===== src/rtl/buffer_reg_arbiter.sv =====
// rtl/buffer_reg_arbiter.sv - round-robin arbiter sharing one buffer register between requesters
// Optional feature macro: BUFREG_ARB_TIMEOUT_EN (drop an unconsumed word after TIMEOUT cycles in FULL)
module buffer_reg_arbiter #(
  parameter int NUM_REQ = 4,
  parameter int DATA_W  = 4,
  parameter int TIMEOUT = 16
) (
  input  logic                       clk,
  input  logic                       reset,
  input  logic [NUM_REQ-1:0]         req_valid,
  input  logic [NUM_REQ*DATA_W-1:0]  req_data,
  output logic [NUM_REQ-1:0]         req_ready,
  output logic                       out_valid,
  output logic [DATA_W-1:0]          out_data,
  output logic [$clog2(NUM_REQ)-1:0] out_owner,
  input  logic                       out_ready,
  output logic                       drop_pulse
);

  localparam int IDX_W = $clog2(NUM_REQ);

  typedef enum logic [1:0] {
    ST_IDLE = 2'd0,
    ST_LOAD = 2'd1,
    ST_FULL = 2'd2
  } state_t;

  state_t             r_state;
  logic [IDX_W-1:0]   r_rr_ptr;
  logic [IDX_W-1:0]   r_grant_idx;
  logic [NUM_REQ-1:0] r_req_ready;
  logic               r_out_valid;
  logic [DATA_W-1:0]  r_out_data;
  logic [IDX_W-1:0]   r_out_owner;

  logic               w_found;
  logic [IDX_W-1:0]   w_winner;
  logic [NUM_REQ-1:0] w_onehot;
  logic               w_sel_valid;
  logic [DATA_W-1:0]  w_sel_data;

`ifdef BUFREG_ARB_TIMEOUT_EN
  localparam int CNT_W = $clog2(TIMEOUT + 1);
  logic [CNT_W-1:0]   r_cnt;
  logic               r_drop_pulse;
`endif

  // Round-robin search: first requesting index at or above rr_ptr, wrapping around
  always_comb begin
    int               idx;
    logic [IDX_W-1:0] idx_l;
    w_found  = 1'b0;
    w_winner = '0;
    idx      = 0;
    idx_l    = '0;
    for (int i = 0; i < NUM_REQ; i++) begin
      idx = int'(r_rr_ptr) + i;
      if (idx >= NUM_REQ) begin
        idx = idx - NUM_REQ;
      end
      idx_l = IDX_W'(idx);
      if (!w_found && req_valid[idx_l]) begin
        w_found  = 1'b1;
        w_winner = idx_l;
      end
    end
  end

  // One-hot form of the winner, loaded into the registered grant strobe
  always_comb begin
    w_onehot = '0;
    for (int i = 0; i < NUM_REQ; i++) begin
      w_onehot[i] = w_found && (IDX_W'(i) == w_winner);
    end
  end

  // Select the granted requester's valid and data for the LOAD capture
  always_comb begin
    w_sel_valid = 1'b0;
    w_sel_data  = '0;
    for (int i = 0; i < NUM_REQ; i++) begin
      if (IDX_W'(i) == r_grant_idx) begin
        w_sel_valid = req_valid[i];
        w_sel_data  = req_data[i*DATA_W +: DATA_W];
      end
    end
  end

  // Sequencer: arbitrate in IDLE, capture in LOAD, hold the word in FULL until consumed
  always_ff @(posedge clk or posedge reset) begin
    if (reset) begin
      r_state      <= ST_IDLE;
      r_rr_ptr     <= '0;
      r_grant_idx  <= '0;
      r_req_ready  <= '0;
      r_out_valid  <= 1'b0;
      r_out_data   <= '0;
      r_out_owner  <= '0;
`ifdef BUFREG_ARB_TIMEOUT_EN
      r_cnt        <= '0;
      r_drop_pulse <= 1'b0;
`endif
    end else begin
`ifdef BUFREG_ARB_TIMEOUT_EN
      r_drop_pulse <= 1'b0;
`endif
      case (r_state)
        ST_IDLE: begin
          if (w_found) begin
            r_grant_idx <= w_winner;
            r_req_ready <= w_onehot;
            r_state     <= ST_LOAD;
          end
        end
        ST_LOAD: begin
          r_req_ready <= '0;
          if (w_sel_valid) begin
            r_out_data  <= w_sel_data;
            r_out_owner <= r_grant_idx;
            r_out_valid <= 1'b1;
            r_rr_ptr    <= (r_grant_idx == IDX_W'(NUM_REQ - 1)) ? '0 : r_grant_idx + 1'b1;
`ifdef BUFREG_ARB_TIMEOUT_EN
            r_cnt       <= '0;
`endif
            r_state     <= ST_FULL;
          end else begin
            // Requester withdrew: nothing captured, pointer kept so it stays first in line
            r_state     <= ST_IDLE;
          end
        end
        ST_FULL: begin
          if (out_ready) begin
            r_out_valid <= 1'b0;
            r_state     <= ST_IDLE;
          end
`ifdef BUFREG_ARB_TIMEOUT_EN
          else begin
            r_cnt <= r_cnt + 1'b1;
            // This cycle brings the count to TIMEOUT: discard the word
            if (r_cnt == CNT_W'(TIMEOUT - 1)) begin
              r_out_valid  <= 1'b0;
              r_drop_pulse <= 1'b1;
              r_state      <= ST_IDLE;
            end
          end
`endif
        end
        default: begin
          r_state     <= ST_IDLE;
          r_req_ready <= '0;
        end
      endcase
    end
  end

  assign req_ready = r_req_ready;
  assign out_valid = r_out_valid;
  assign out_data  = r_out_data;
  assign out_owner = r_out_owner;
`ifdef BUFREG_ARB_TIMEOUT_EN
  assign drop_pulse = r_drop_pulse;
`else
  assign drop_pulse = 1'b0;
`endif

endmodule


===== config.mk =====
export PLATFORM = ihp-sg13g2
export DESIGN_NAME = buffer_reg_arbiter
export DESIGN_NICKNAME = d
export VERILOG_FILES = /design/src/rtl/buffer_reg_arbiter.sv
export SDC_FILE = /design/constraint.sdc
export NUM_CORES = 1
export LEC_CHECK = 0
export ABC_AREA = 0
export BUFFER_PORTS_ARGS = -buffer_cell sg13g2_buf_2
export CAP_MARGIN = 20
export CORE_AREA = 24 24 87 90
export DETAILED_ROUTE_END_ITERATION = 12
export DIE_AREA = 0 0 111 114
export PLACE_DENSITY = 0.69
export SLEW_MARGIN = 20
export SYNTH_ARGS = -nofsm -noshare
export SYNTH_HDL_FRONTEND = slang
export SYNTH_SLANG_ARGS = --single-unit

===== constraint.sdc =====
create_clock -name clk -period 1.7 [get_ports clk]
set_clock_uncertainty 0.1 [all_clocks]
set_input_delay 0.17 -clock clk [delete_from_list [all_inputs] [get_ports clk]]
set_output_delay 0.17 -clock clk [all_outputs]
set_load 0.05 [all_outputs]

# Word level (Yosys, flattened, before mapping)
# Cells that the tools add are included.
# totals
reg_bits	17
elab_cells	93
in_bits	23
output_inout_bits	12
# op_classes
magnitude_cmp	8
n_reduce_logical	19
muxes	38
bitwise	1
n_eq_ne	12
addsub	8
# op_table
cell	count
2-bit two-way mux	12
4-bit two-way mux	5
1-bit two-way mux	14
2-bit by 3-bit less-than comparator with 1-bit output (second input constant)	4
3-bit greater-or-equal comparator (second input constant)	3
1-bit binary-select mux with 2-bit select	4
2-bit equality test (first input constant)	4
4-bit one-hot mux with 2 select lines	1
2-bit AND reduction	4
2-bit by 1-bit subtractor with 2-bit output (second input constant)	4
1-bit logical AND	7
2-bit by 2-bit adder with 3-bit output (second input constant)	2
2-bit zero test	3
2-bit != test (second input constant)	3
2-bit one-hot mux with 3 select lines	1
1-bit by 2-bit equality test with 1-bit output (first input constant)	2
2-bit equality test (second input constant)	2
2-bit by 1-bit adder with 3-bit output (second input constant)	1
2-bit by 3-bit greater-or-equal comparator with 1-bit output (second input constant)	1
1-bit zero test	3
3-bit AND reduction	1
2-bit by 1-bit adder with 2-bit output (second input constant)	1
2-bit by 1-bit equality test with 1-bit output (second input constant)	1
1-bit one-hot mux with 2 select lines	1
2 further kinds	2

# Logic depth before layout (Yosys ltp)
# Gate-level depths: netlist (run 1).
# depth
depth_word	18
depth_mapped	6
mapped_depth_nobuf	5

# Worst setup path before layout (run 1)
# OpenSTA, ideal clock, no wires.
# synth_timing
path_kind	reg2reg
start	register r_grant_idx[1]
end	register r_out_data[0] (netlist: out_data[0])
stages_incl_launch_ff	6
setup_time_ns	0.123
period_less_slack_ns	1.105
path_slack_ns	0.595
arrival_time_ns	0.881
path_cell_list	dfrbpq_1 -> buf_16 -> mux4_1 -> nand3_1 -> buf_4 -> mux2_1
# synth_via
elab_chain_len	6
# synth_lines
item	line	source
start, declared	30	logic [IDX_W-1:0] r_grant_idx;
start signal, assigned	110	r_grant_idx <= w_winner;
2-bit zero test	82	if (IDX_W'(i) == r_grant_idx) begin
1-bit two-way mux (4 in series)	82	
2-bit AND reduction (no line)	n/a	
end signal, assigned	118	r_out_data <= w_sel_data;
end, declared	33	logic [DATA_W-1:0] r_out_data;
# Several ways; a longest one is shown, not always the timed one.
# A chain may end at the register's enable or synchronous reset.

# Worst setup path after layout (run 1)
# layout_timing
start	register r_grant_idx[1]
end	register r_rr_ptr[1]
# layout_via
elab_chain_len	6
# layout_lines
item	line	source
2-bit zero test	82	
1-bit two-way mux (4 in series)	82	
2-bit AND reduction (no line)	n/a	
end signal, assigned	121	r_rr_ptr <= (r_grant_idx == IDX_W'(NUM_REQ - 1)) ? '0 : r_grant_idx + 1'b1;
end, declared	29	logic [IDX_W-1:0] r_rr_ptr;
# Several ways; a longest one is shown, not always the timed one.

==> impl_table.tex, run 1 <==
\begin{tabular}{lr}
\hline
Metric & Value \\
\hline
\multicolumn{2}{l}{\textbf{Synthesis}} \\
Most frequent cell after synthesis & sg13g2\_dfrbpq\_1 \\
Part of the Yosys area used for sequential elements & 0.505 \\
Number of library cell types mapped by synthesis & 22 \\
Post-Synthesis Mean Instance Area & between 20 and 25 µm² \\
Dominant register cell in the synthesized netlist & sg13g2\_dfrbpq\_1 \\
Largest cells by area after synthesis & sg13g2\_dfrbpq\_1 50\%, sg13g2\_mux4\_1 12\%, sg13g2\_o21ai\_1 5.5\% \\
Number of storage elements in the synthesis netlist & 17 \\
Synth Net Count & roughly 100 \\
Top cell type by total area after synthesis & sg13g2\_dfrbpq\_1 \\
Top cells by count, synth & 17 x sg13g2\_dfrbpq\_1, 10 x sg13g2\_o21ai\_1, 7 x sg13g2\_nand2\_1 \\
Post-synthesis instance area & 0.00165 mm² \\
Area share of the largest cell type after synthesis & 0.505 \\
Instance count of the mapped netlist & 80 \\
Count of warnings emitted by yosys & 1 \\
\multicolumn{2}{l}{\textbf{Worst setup path}} \\
Maximum net fanout on the critical path & 8 \\
Kind of start point of the critical path & flop \\
Count of buffering cells on the critical path with inverters included & 1 \\
Required time of the critical path & 1.66 ns \\
CP Data Arrival Time & between 1 and 1.5 ns \\
Delay of the slowest cell on the worst path & 0.35 ns \\
Kind of critical path & flop to flop \\
Critical Path Slowest Stage Cell & sg13g2\_nand3\_1 \\
Critical-path cell list & mux4\_1, nand3\_1, buf\_1, nor2\_1, a21oi\_1 \\
Gate family responsible for the most delay along the worst path & simple AND/OR/NAND/NOR gates \\
Element type at the critical path end & flop \\
\multicolumn{2}{l}{\textbf{Detailed routing}} \\
Total via count after detailed routing & 695 \\
Count of TritonRoute iterations in the first routing pass & 4 \\
Drt initial violations & 27 \\
DRC Markers & 0 \\
Post-detailed-route via-to-cell ratio & about 5.7 \\
Total routed wirelength & around 3300 µm \\
Routed wirelength normalized by instance count & 27.2 µm \\
Count of antenna-violating nets left after detailed routing & 0 \\
\multicolumn{2}{l}{\textbf{Clocking}} \\
Maximum buffer depth of the clock tree & 2 \\
Number of CTS-inserted buffers & 5 \\
Setup repair bufs after CTS & 0 \\
Skew-Pair Late Insertion Delay & 0.19 ns \\
Clock transition at the registers of the reported paths & 0.05 ns \\
Gates resized, CTS repair & 0 \\
Number of hold buffers added after CTS & 0 \\
Number of H-tree levels & 2 \\
Clock sinks & 17 \\
Clock root buffer master & sg13g2\_buf\_2 \\
CTS tree & done \\
\multicolumn{2}{l}{\textbf{Placed design}} \\
RePlAce Congestion & $\sim$0.48 \\
Number of cells in the design after placement & 114 \\
Buffers on Ports & 33 \\
HPWL after detailed placement & 2760 µm \\
Post-placement worst setup slack & 0.378 ns \\
Placed Area & 0.00190 mm² \\
\multicolumn{2}{l}{\textbf{Layout}} \\
Diodes inserted & 0 \\
Number of non-filler instances in the completed layout & 122 \\
Number of nets in the layout & around 140 \\
Synth-to-Final Area Change & 19.1\% \\
Fraction of layout instances using a drive strength above 1 & 0.336 \\
Post-layout instance area & 0.00197 mm² \\
Layout Utilization & 0.517 \\
\multicolumn{2}{l}{\textbf{Timing}} \\
Pins over their fanout limit & 0 \\
Ratio of final minimum period to clock period & 0.782 \\
Final hold slack & 0.0332 ns \\
Max transition margin & 0.844 \\
Fin. Hold Viols & 0 \\
Unrepaired setup endpoints after global routing & false \\
Achievable frequency & 752 MHz \\
Final worst slack & roughly 0.37 ns \\
Final worst path period need & 1.33 ns \\
Post-Route Setup TNS & 0 ns \\
Final-report setup violation count & 0 \\
Slew at the pin with the worst max-slew slack & roughly 0.39 ns \\
Max-slew violation count & 0 \\
\multicolumn{2}{l}{\textbf{Floorplanning}} \\
Initial Util & 0.434 \\
Overall die area & 0.0127 mm² \\
Number of well taps & 0 \\
I/O pin total & 35 \\
Core area & 0.00380 mm² \\
Chip Width & 111 µm \\
Standard-cell rows & 16 \\
Vertical extent of the die & 114 µm \\
\multicolumn{2}{l}{\textbf{GRT}} \\
Maximum number of pins on one net before global-route repair & 9 \\
Via count of the first global-routing pass & 771 \\
Sum of overflow across all layers after global routing & 0 \\
Global-route usage over all layers & 0.0395 \\
First-pass GRT wire length & 5100 µm \\
Antenna violations before repair & 0 \\
\multicolumn{2}{l}{\textbf{Power}} \\
VDD IR max & 3530 µV \\
Leakage power total & 125 nW \\
Total power divided by cell area & 895 mW/mm² \\
Final Total Pwr & 1.76 mW \\
\multicolumn{2}{l}{\textbf{Job}} \\
Max-cap violations & 0 \\
\multicolumn{2}{l}{\textbf{Worst hold path}} \\
Worst hold path type & primary input to flop \\
\multicolumn{2}{l}{\textbf{Run status}} \\
Outcome & completed \\
\hline
\end{tabular}
power breakdown:
part | internal (mW) | total, mW | switching, mW
Combinational | 0.326 | 0.736 | 0.410
Clock | 0.0636 | 0.151 | 0.0877
Sequential | 0.796 | 0.872 | 0.0759
worst paths after layout:
check | to | from | slack (ns) | cells after the start
min in group asynchronous | out_data[2] | reset | 0.19 | 2
worst min register to register | req_ready[0] | req_ready[0] | 0.19 | 2
worst max-delay path | r_rr_ptr[1] | r_grant_idx[1] | 0.37 | 5
max in group asynchronous | r_state[1] | reset | 1.03 | 3
worst max register to register | r_rr_ptr[1] | r_grant_idx[1] | 0.37 | 5
worst min-delay path | r_state[1] | out_ready | 0.03 | 2
state kept, by name (all words and copies together), names as in the netlist:
register,cells
out_data,4
req_ready,4
out_owner,2
r_grant_idx,2
r_rr_ptr,2
r_state,2
out_valid,1
final cells by class:
cell class                 instances  area, µm²
multi-input combinational         52        695
sequential                        17        833
clock inverter                     3       16.3
inverter                           6       32.7
fill                             223       1840
tie                                1       7.26
timing repair buffer              38        336
clock buffer                       5       45.4
placed cells by master (no fill, tap or decap), types with 2 or more instances in the layout:
cell,instances
sg13g2_or4_1,3
sg13g2_mux2_1,3
sg13g2_a21o_1,2
sg13g2_buf_2,38
sg13g2_a21oi_1,4
sg13g2_dfrbpq_1,17
sg13g2_nor2b_1,4
sg13g2_mux4_1,5
sg13g2_o21ai_1,10
sg13g2_nand3_1,3
sg13g2_nor2_1,3
sg13g2_inv_1,9
sg13g2_nand2_1,7
sg13g2_mux2_2,3
sg13g2_buf_1,5
routing by layer:
metal   wire, µm  vias to the layer above  global-route usage
Metal4        59                        0                   0
Metal2      1950                      302               0.110
Metal1         -                      381                   -
Metal5         0                        -                   0
Metal3      1310                       12              0.0557
logic make-up after synthesis:
| logic type | share of synthesized area |
|---|---|
| other cells | 0.00440 |
| simple gates | 0.135 |
| compound gates | 0.0924 |
| mux | 0.185 |
| xor+xnor | 0.00880 |
| flops | 0.505 |
| buf+inv | 0.0693 |
Note: power is estimated with default switching activity, not from simulation.
==> run 2, diff against run 1 <==
- PLACE_DENSITY: 0.69 -> 0.72
- clock period: 1.7 -> 1.1 ns (I/O delays scaled with it)
==> run 2 against run 1 <==
Effect of this change: via count rose by 6.0%; die area stayed put; critical path depth fell by 1; fmax increased by 30%; sequential share of layout area down 1.1 points; non-clock buffer count up 3; wire length is 7.1% higher; sequential power grew 55%; clock-buffer cell count did not move; first-iteration DRC count grew 33%; setup slack worse by 0.29 ns; register-to-register slack lost 0.29 ns; critical endpoint is now r_rr_ptr[0]; largest power group unchanged.
==> impl_table.tex, run 2 (synthesized netlist as in run 1, its figures left out) <==
\begin{tabular}{lr}
\hline
Metric & Value \\
\hline
\multicolumn{2}{l}{\textbf{Worst setup path}} \\
Critical Path Slowest Stage Cell & sg13g2\_mux4\_1 \\
Maximum net fanout on the critical path & 4 \\
Kind of start point of the critical path & flop \\
Gate family responsible for the most delay along the worst path & multiplexers \\
Element type at the critical path end & flop \\
Delay of the slowest cell on the worst path & between 0.2 and 0.25 ns \\
Required time of the critical path & between 1 and 1.5 ns \\
Critical-path cell list & mux4\_1, nand3\_1, buf\_2, o21ai\_1 \\
Kind of critical path & flop to flop \\
CP Data Arrival Time & 0.98 ns \\
Count of buffering cells on the critical path with inverters included & 1 \\
R2R Setup Slk & 0.08 ns \\
\multicolumn{2}{l}{\textbf{Power}} \\
VDD IR max & 7660 µV \\
Leakage power total & roughly 120 nW \\
Total power divided by cell area & between 1000 and 1500 mW/mm² \\
\multicolumn{2}{l}{\textbf{Timing}} \\
Post-Route Setup TNS & 0 ns \\
Max-slew violation count & 0 \\
Slew at the pin with the worst max-slew slack & 0.213 ns \\
Unrepaired setup endpoints after global routing & false \\
Final worst path period need & 1.02 ns \\
Final-report setup violation count & 0 \\
Max transition margin & 0.915 \\
Ratio of final minimum period to clock period & 0.930 \\
Achievable frequency & 977 MHz \\
Fin. Hold Viols & 0 \\
Pins over their fanout limit & 0 \\
\multicolumn{2}{l}{\textbf{GRT}} \\
Sum of overflow across all layers after global routing & 0 \\
Maximum number of pins on one net before global-route repair & 9 \\
Global-route usage over all layers & 0.0426 \\
First-pass GRT wire length & 5490 µm \\
Antenna violations before repair & 0 \\
Via count of the first global-routing pass & around 780 \\
\multicolumn{2}{l}{\textbf{Floorplanning}} \\
Overall die area & 0.0127 mm² \\
Initial Util & 0.434 \\
Vertical extent of the die & around 110 µm \\
I/O pin total & 35 \\
Chip Width & 111 µm \\
Core area & 0.00380 mm² \\
Number of well taps & 0 \\
Standard-cell rows & 16 \\
\multicolumn{2}{l}{\textbf{Clocking}} \\
Clock root buffer master & sg13g2\_buf\_2 \\
Number of H-tree levels & 2 \\
Clock sinks & 17 \\
Skew-Pair Late Insertion Delay & 0.19 ns \\
CTS tree & done \\
Number of CTS-inserted buffers & 5 \\
Clock transition at the registers of the reported paths & 0.06 ns \\
Maximum buffer depth of the clock tree & 2 \\
\multicolumn{2}{l}{\textbf{Detailed routing}} \\
Routed wirelength normalized by instance count & 28.5 µm \\
Count of antenna-violating nets left after detailed routing & 0 \\
Total routed wirelength & 3560 µm \\
Count of TritonRoute iterations in the first routing pass & 4 \\
DRC Markers & 0 \\
Drt initial violations & 36 \\
Post-detailed-route via-to-cell ratio & 5.90 \\
Total via count after detailed routing & 737 \\
\multicolumn{2}{l}{\textbf{Layout}} \\
Layout Utilization & 0.531 \\
Number of fill cells & 225 \\
Fraction of layout instances using a drive strength above 1 & 0.368 \\
Most common library cell in the layout ignoring fill and taps & sg13g2\_buf\_2 \\
Synth-to-Final Area Change & 22.4\% \\
Number of nets in the layout & 147 \\
Diodes inserted & 0 \\
Commonest non-fill, non-tap cells in the layout & 42 x sg13g2\_buf\_2, 17 x sg13g2\_dfrbpq\_1, 10 x sg13g2\_o21ai\_1, 9 x sg13g2\_inv\_1, 7 x sg13g2\_nand2\_1 \\
Post-layout instance area & 0.00202 mm² \\
\multicolumn{2}{l}{\textbf{Placed design}} \\
Placed Area & roughly 0.0019 mm² \\
RePlAce Congestion & 0.493 \\
HPWL after detailed placement & 2910 µm \\
Buffers on Ports & 33 \\
\multicolumn{2}{l}{\textbf{Job}} \\
Max-cap violations & 0 \\
\multicolumn{2}{l}{\textbf{Run status}} \\
Outcome & completed \\
\multicolumn{2}{l}{\textbf{Worst hold path}} \\
Worst hold path type & primary input to flop \\
\hline
\end{tabular}
run 2: cell count changes in the layout (fill, tap and decap cells not counted), sizes merged:
cell,delta
buf,+2
dlygate4sd3,+1
run 2: worst paths after layout:
kind | from | endpoint | cells past startpoint
worst max-delay path | r_grant_idx[1] | r_rr_ptr[0] | 4
worst min-delay path | req_valid[1] | req_ready[3] | 4
worst max register to register | r_grant_idx[1] | r_rr_ptr[0] | 4
worst min register to register | req_ready[2] | req_ready[2] | 2
max in group asynchronous | reset | req_ready[1] | 3
min in group asynchronous | reset | r_grant_idx[0] | 2
run 2: where the power goes:
group	internal (mW)	switching (mW)	total [mW]
Sequential	1.23	0.121	1.35
Combinational	0.547	0.660	1.21
Clock	0.0984	0.145	0.243
run 2: final cells by class:
class,count,area [µm²],area share
inverter,6,32.7,0.0162
clock buffer,5,45.4,0.0225
clock inverter,3,16.3,0.00809
multi-input combinational,52,695,0.344
sequential,17,833,0.412
timing repair buffer,41,390,0.193
tie,1,7.26,0.00359
run 2: timing repair:
action,in CTS,in global routing
endpoints found under the hold margin,1,0
gates resized for setup,0,1
setup endpoints to repair,0,1
setup buffers,0,1
hold buffers,1,0
run 2: metrics by stage:
step | hold slack, ns | setup WS, ns | total power [mW] | cells
floorplan | 0.0910 | 0.00314 | 2.30 | 80
global placement | 0.167 | 0.119 | 2.53 | 115
detailed placement | 0.180 | 0.0777 | 2.56 | 115
CTS | 0.142 | 0.0595 | 2.81 | 124
global route | 0.145 | 0.00839 | 2.96 | 125
finish | 0.156 | 0.0766 | 2.80 | 125
run 2: metal layers:
layer	share of wire	global-route usage	vias up	routed length [µm]
Metal5	0	0	-	0
Metal4	0.030	0	0	107
Metal3	0.38	0.0566	23	1340
Metal2	0.59	0.123	328	2120
Metal1	-	-	386	-
run 2: worst min-delay path, delay by kind of cell:
kind | cells | cell delay (ns)
buf+inv | 1 | 0.08
simple gates | 1 | 0.07
compound gates | 2 | 0.15
==> run 3, diff against run 2 <==
- CTS_BUF_LIST: default -> sg13g2_buf_4
- SLEW_MARGIN: 20 -> 25
==> run 3 against run 2 <==
Effect of this change: die area is the same; sequential cell count unchanged; global-route usage is 0.082 points lower; total power is 3.0% higher; critical path type unchanged; critical endpoint unchanged.
==> impl_table.tex, run 3 (synthesized netlist as in run 1, its figures left out) <==
\begin{tabular}{lr}
\hline
Metric & Value \\
\hline
\multicolumn{2}{l}{\textbf{Detailed routing}} \\
Count of TritonRoute iterations in the first routing pass & 4 \\
DRC Markers & 0 \\
Routed wirelength normalized by instance count & 28.2 µm \\
Amount of wire on Metal3 after detailed routing & roughly 1300 µm \\
Total routed wirelength & 3530 µm \\
Metal2 Routed Length & 2130 µm \\
Count of antenna-violating nets left after detailed routing & 0 \\
Post-detailed-route via-to-cell ratio & 5.78 \\
Drt initial violations & 30 \\
Total via count after detailed routing & 723 \\
Metal4 routed WL & 59 µm \\
\multicolumn{2}{l}{\textbf{Run status}} \\
Outcome & completed \\
\multicolumn{2}{l}{\textbf{Worst setup path}} \\
Maximum net fanout on the critical path & 4 \\
CP Data Arrival Time & 0.96 ns \\
Delay of the slowest cell on the worst path & 0.21 ns \\
Critical-path cell list & mux4\_1, nand3\_1, buf\_2, o21ai\_1 \\
Critical Path Slowest Stage Cell & sg13g2\_mux4\_1 \\
Element type at the critical path end & flop \\
Kind of start point of the critical path & flop \\
Kind of critical path & flop to flop \\
Required time of the critical path & $\sim$1.1 ns \\
\multicolumn{2}{l}{\textbf{Timing}} \\
Final-report setup violation count & 0 \\
Post-Route Setup TNS & 0 ns \\
Final worst slack & 0.0823 ns \\
Unrepaired setup endpoints after global routing & false \\
Achievable frequency & around 980 MHz \\
Fin. Hold Viols & 0 \\
Slew at the pin with the worst max-slew slack & 0.215 ns \\
Pins over their fanout limit & 0 \\
Ratio of final minimum period to clock period & 0.925 \\
Final worst path period need & slightly above 1 ns \\
Max transition margin & 0.914 \\
Max-slew violation count & 0 \\
\multicolumn{2}{l}{\textbf{Placed design}} \\
HPWL after detailed placement & 2910 µm \\
Buffers on Ports & 33 \\
Post-placement worst setup slack & 0.0777 ns \\
Placed Area & 0.00193 mm² \\
RePlAce Congestion & between 0.4 and 0.5 \\
Number of cells in the design after placement & about 120 \\
\multicolumn{2}{l}{\textbf{Layout}} \\
Area taken by flip-flops and latches & 833 µm² \\
Number of non-filler instances in the completed layout & 125 \\
Diodes inserted & 0 \\
Post-layout instance area & 0.00205 mm² \\
Number of fill cells & 225 \\
Synth-to-Final Area Change & 24.1\% \\
Commonest non-fill, non-tap cells in the layout & 37 x sg13g2\_buf\_2, 17 x sg13g2\_dfrbpq\_1, 10 x sg13g2\_o21ai\_1, 9 x sg13g2\_inv\_1, 7 x sg13g2\_nand2\_1 \\
Most common library cell in the layout ignoring fill and taps & sg13g2\_buf\_2 \\
Fraction of layout instances using a drive strength above 1 & 0.368 \\
Footprint of the multi-input gates & 695 µm² \\
Number of nets in the layout & about 150 \\
\multicolumn{2}{l}{\textbf{GRT}} \\
Global-route usage over all layers & 0.0417 \\
Sum of overflow across all layers after global routing & 0 \\
Antenna violations before repair & 0 \\
Maximum number of pins on one net before global-route repair & 9 \\
Via count of the first global-routing pass & 782 \\
First-pass GRT wire length & about 5400 µm \\
\multicolumn{2}{l}{\textbf{Clocking}} \\
Number of CTS-inserted buffers & 5 \\
CTS tree & done \\
Clock sinks & 17 \\
Clock transition at the registers of the reported paths & roughly 0.04 ns \\
Clock root buffer master & sg13g2\_buf\_4 \\
Skew-Pair Late Insertion Delay & approximately 0.18 ns \\
Number of H-tree levels & 2 \\
Maximum buffer depth of the clock tree & 2 \\
\multicolumn{2}{l}{\textbf{Power}} \\
Leakage power total & 120 nW \\
P\_sw & between 0.9 and 1 mW \\
Sequential fraction of design power & 0.470 \\
Final Total Pwr & just under 3 mW \\
Fraction of power consumed by the clock network & 0.112 \\
Part of the power in combinational logic & 0.418 \\
Total power divided by cell area & 1410 mW/mm² \\
VDD IR max & roughly 11000 µV \\
Internal power summed over all cells & roughly 2.0 mW \\
Fraction of power spent switching nets & 0.322 \\
\multicolumn{2}{l}{\textbf{Floorplanning}} \\
I/O pin total & 35 \\
Core area & about 0.0038 mm² \\
Initial Util & 0.434 \\
Vertical extent of the die & 114 µm \\
Number of well taps & 0 \\
Overall die area & between 0.01 and 0.015 mm² \\
Chip Width & 111 µm \\
Standard-cell rows & 16 \\
\multicolumn{2}{l}{\textbf{Worst hold path}} \\
Worst hold path type & primary input to flop \\
\multicolumn{2}{l}{\textbf{Job}} \\
Max-cap violations & 0 \\
\hline
\end{tabular}
==> run 3: power groups by stage <==
stage	Combinational [mW]	Clock (mW)	Sequential, mW
CTS	1.20	0.333	1.35
global placement	1.17	0	1.36
global route	1.30	0.364	1.38
detailed placement	1.20	0	1.36
finish	1.21	0.323	1.36
floorplan	0.671	0	1.63
==> run 3: final timing paths <==
check                      slack, ns        endpoint  cells after the start      startpoint
setup reg to reg                0.08     r_rr_ptr[0]                      4  r_grant_idx[1]
hold / removal                  0.17    req_ready[3]                      4    req_valid[1]
max in group asynchronous       0.48    req_ready[1]                      3           reset
setup / recovery                0.08     r_rr_ptr[0]                      4  r_grant_idx[1]
hold reg to reg                 0.18    req_ready[2]                      2    req_ready[2]
min in group asynchronous       0.21  r_grant_idx[1]                      2           reset
==> run 3: timing repair <==
item / CTS / global route
setup endpoints to repair: 0 / 1
setup buffers: 0 / 1
gates resized for setup: 0 / 1
hold endpoints to repair: 1 / 0
hold buffers: 1 / 0
==> run 3: cell type report <==
class	count	share of cell area
flip-flops and latches	17	0.407
multi-input cells	52	0.340
repair buffers	41	0.191
clock buffers	5	0.0355
inverters	6	0.0160
clock inverters	3	0.00798
tie cells	1	0.00355
==> run 3: per-layer routing <==
metal   global-route usage  vias to the layer above  part of all wire
Metal5                   0                        -           0.00057
Metal4                   0                        2             0.017
Metal3              0.0566                       10              0.38
Metal2               0.119                      323              0.61
Metal1                   -                      388                 -
==> run 3: critical path, delay by kind of cell, from the launching register on <==
family / cells / cell delay [ns]
muxes: 1 / 0.21
DFF: 1 / 0.19
and+or+nand+nor: 1 / 0.13
buffers and inverters: 1 / 0.13
AOI/OAI and AO/OA: 1 / 0.11
==> run 3: stage by stage <==
step	utilization	hold slack (ns)
final	0.538	0.170
after global routing	0.538	0.172
after CTS	0.536	0.157
after detailed placement	0.508	0.180
after global placement	0.508	0.167
after floorplan	-	0.0910
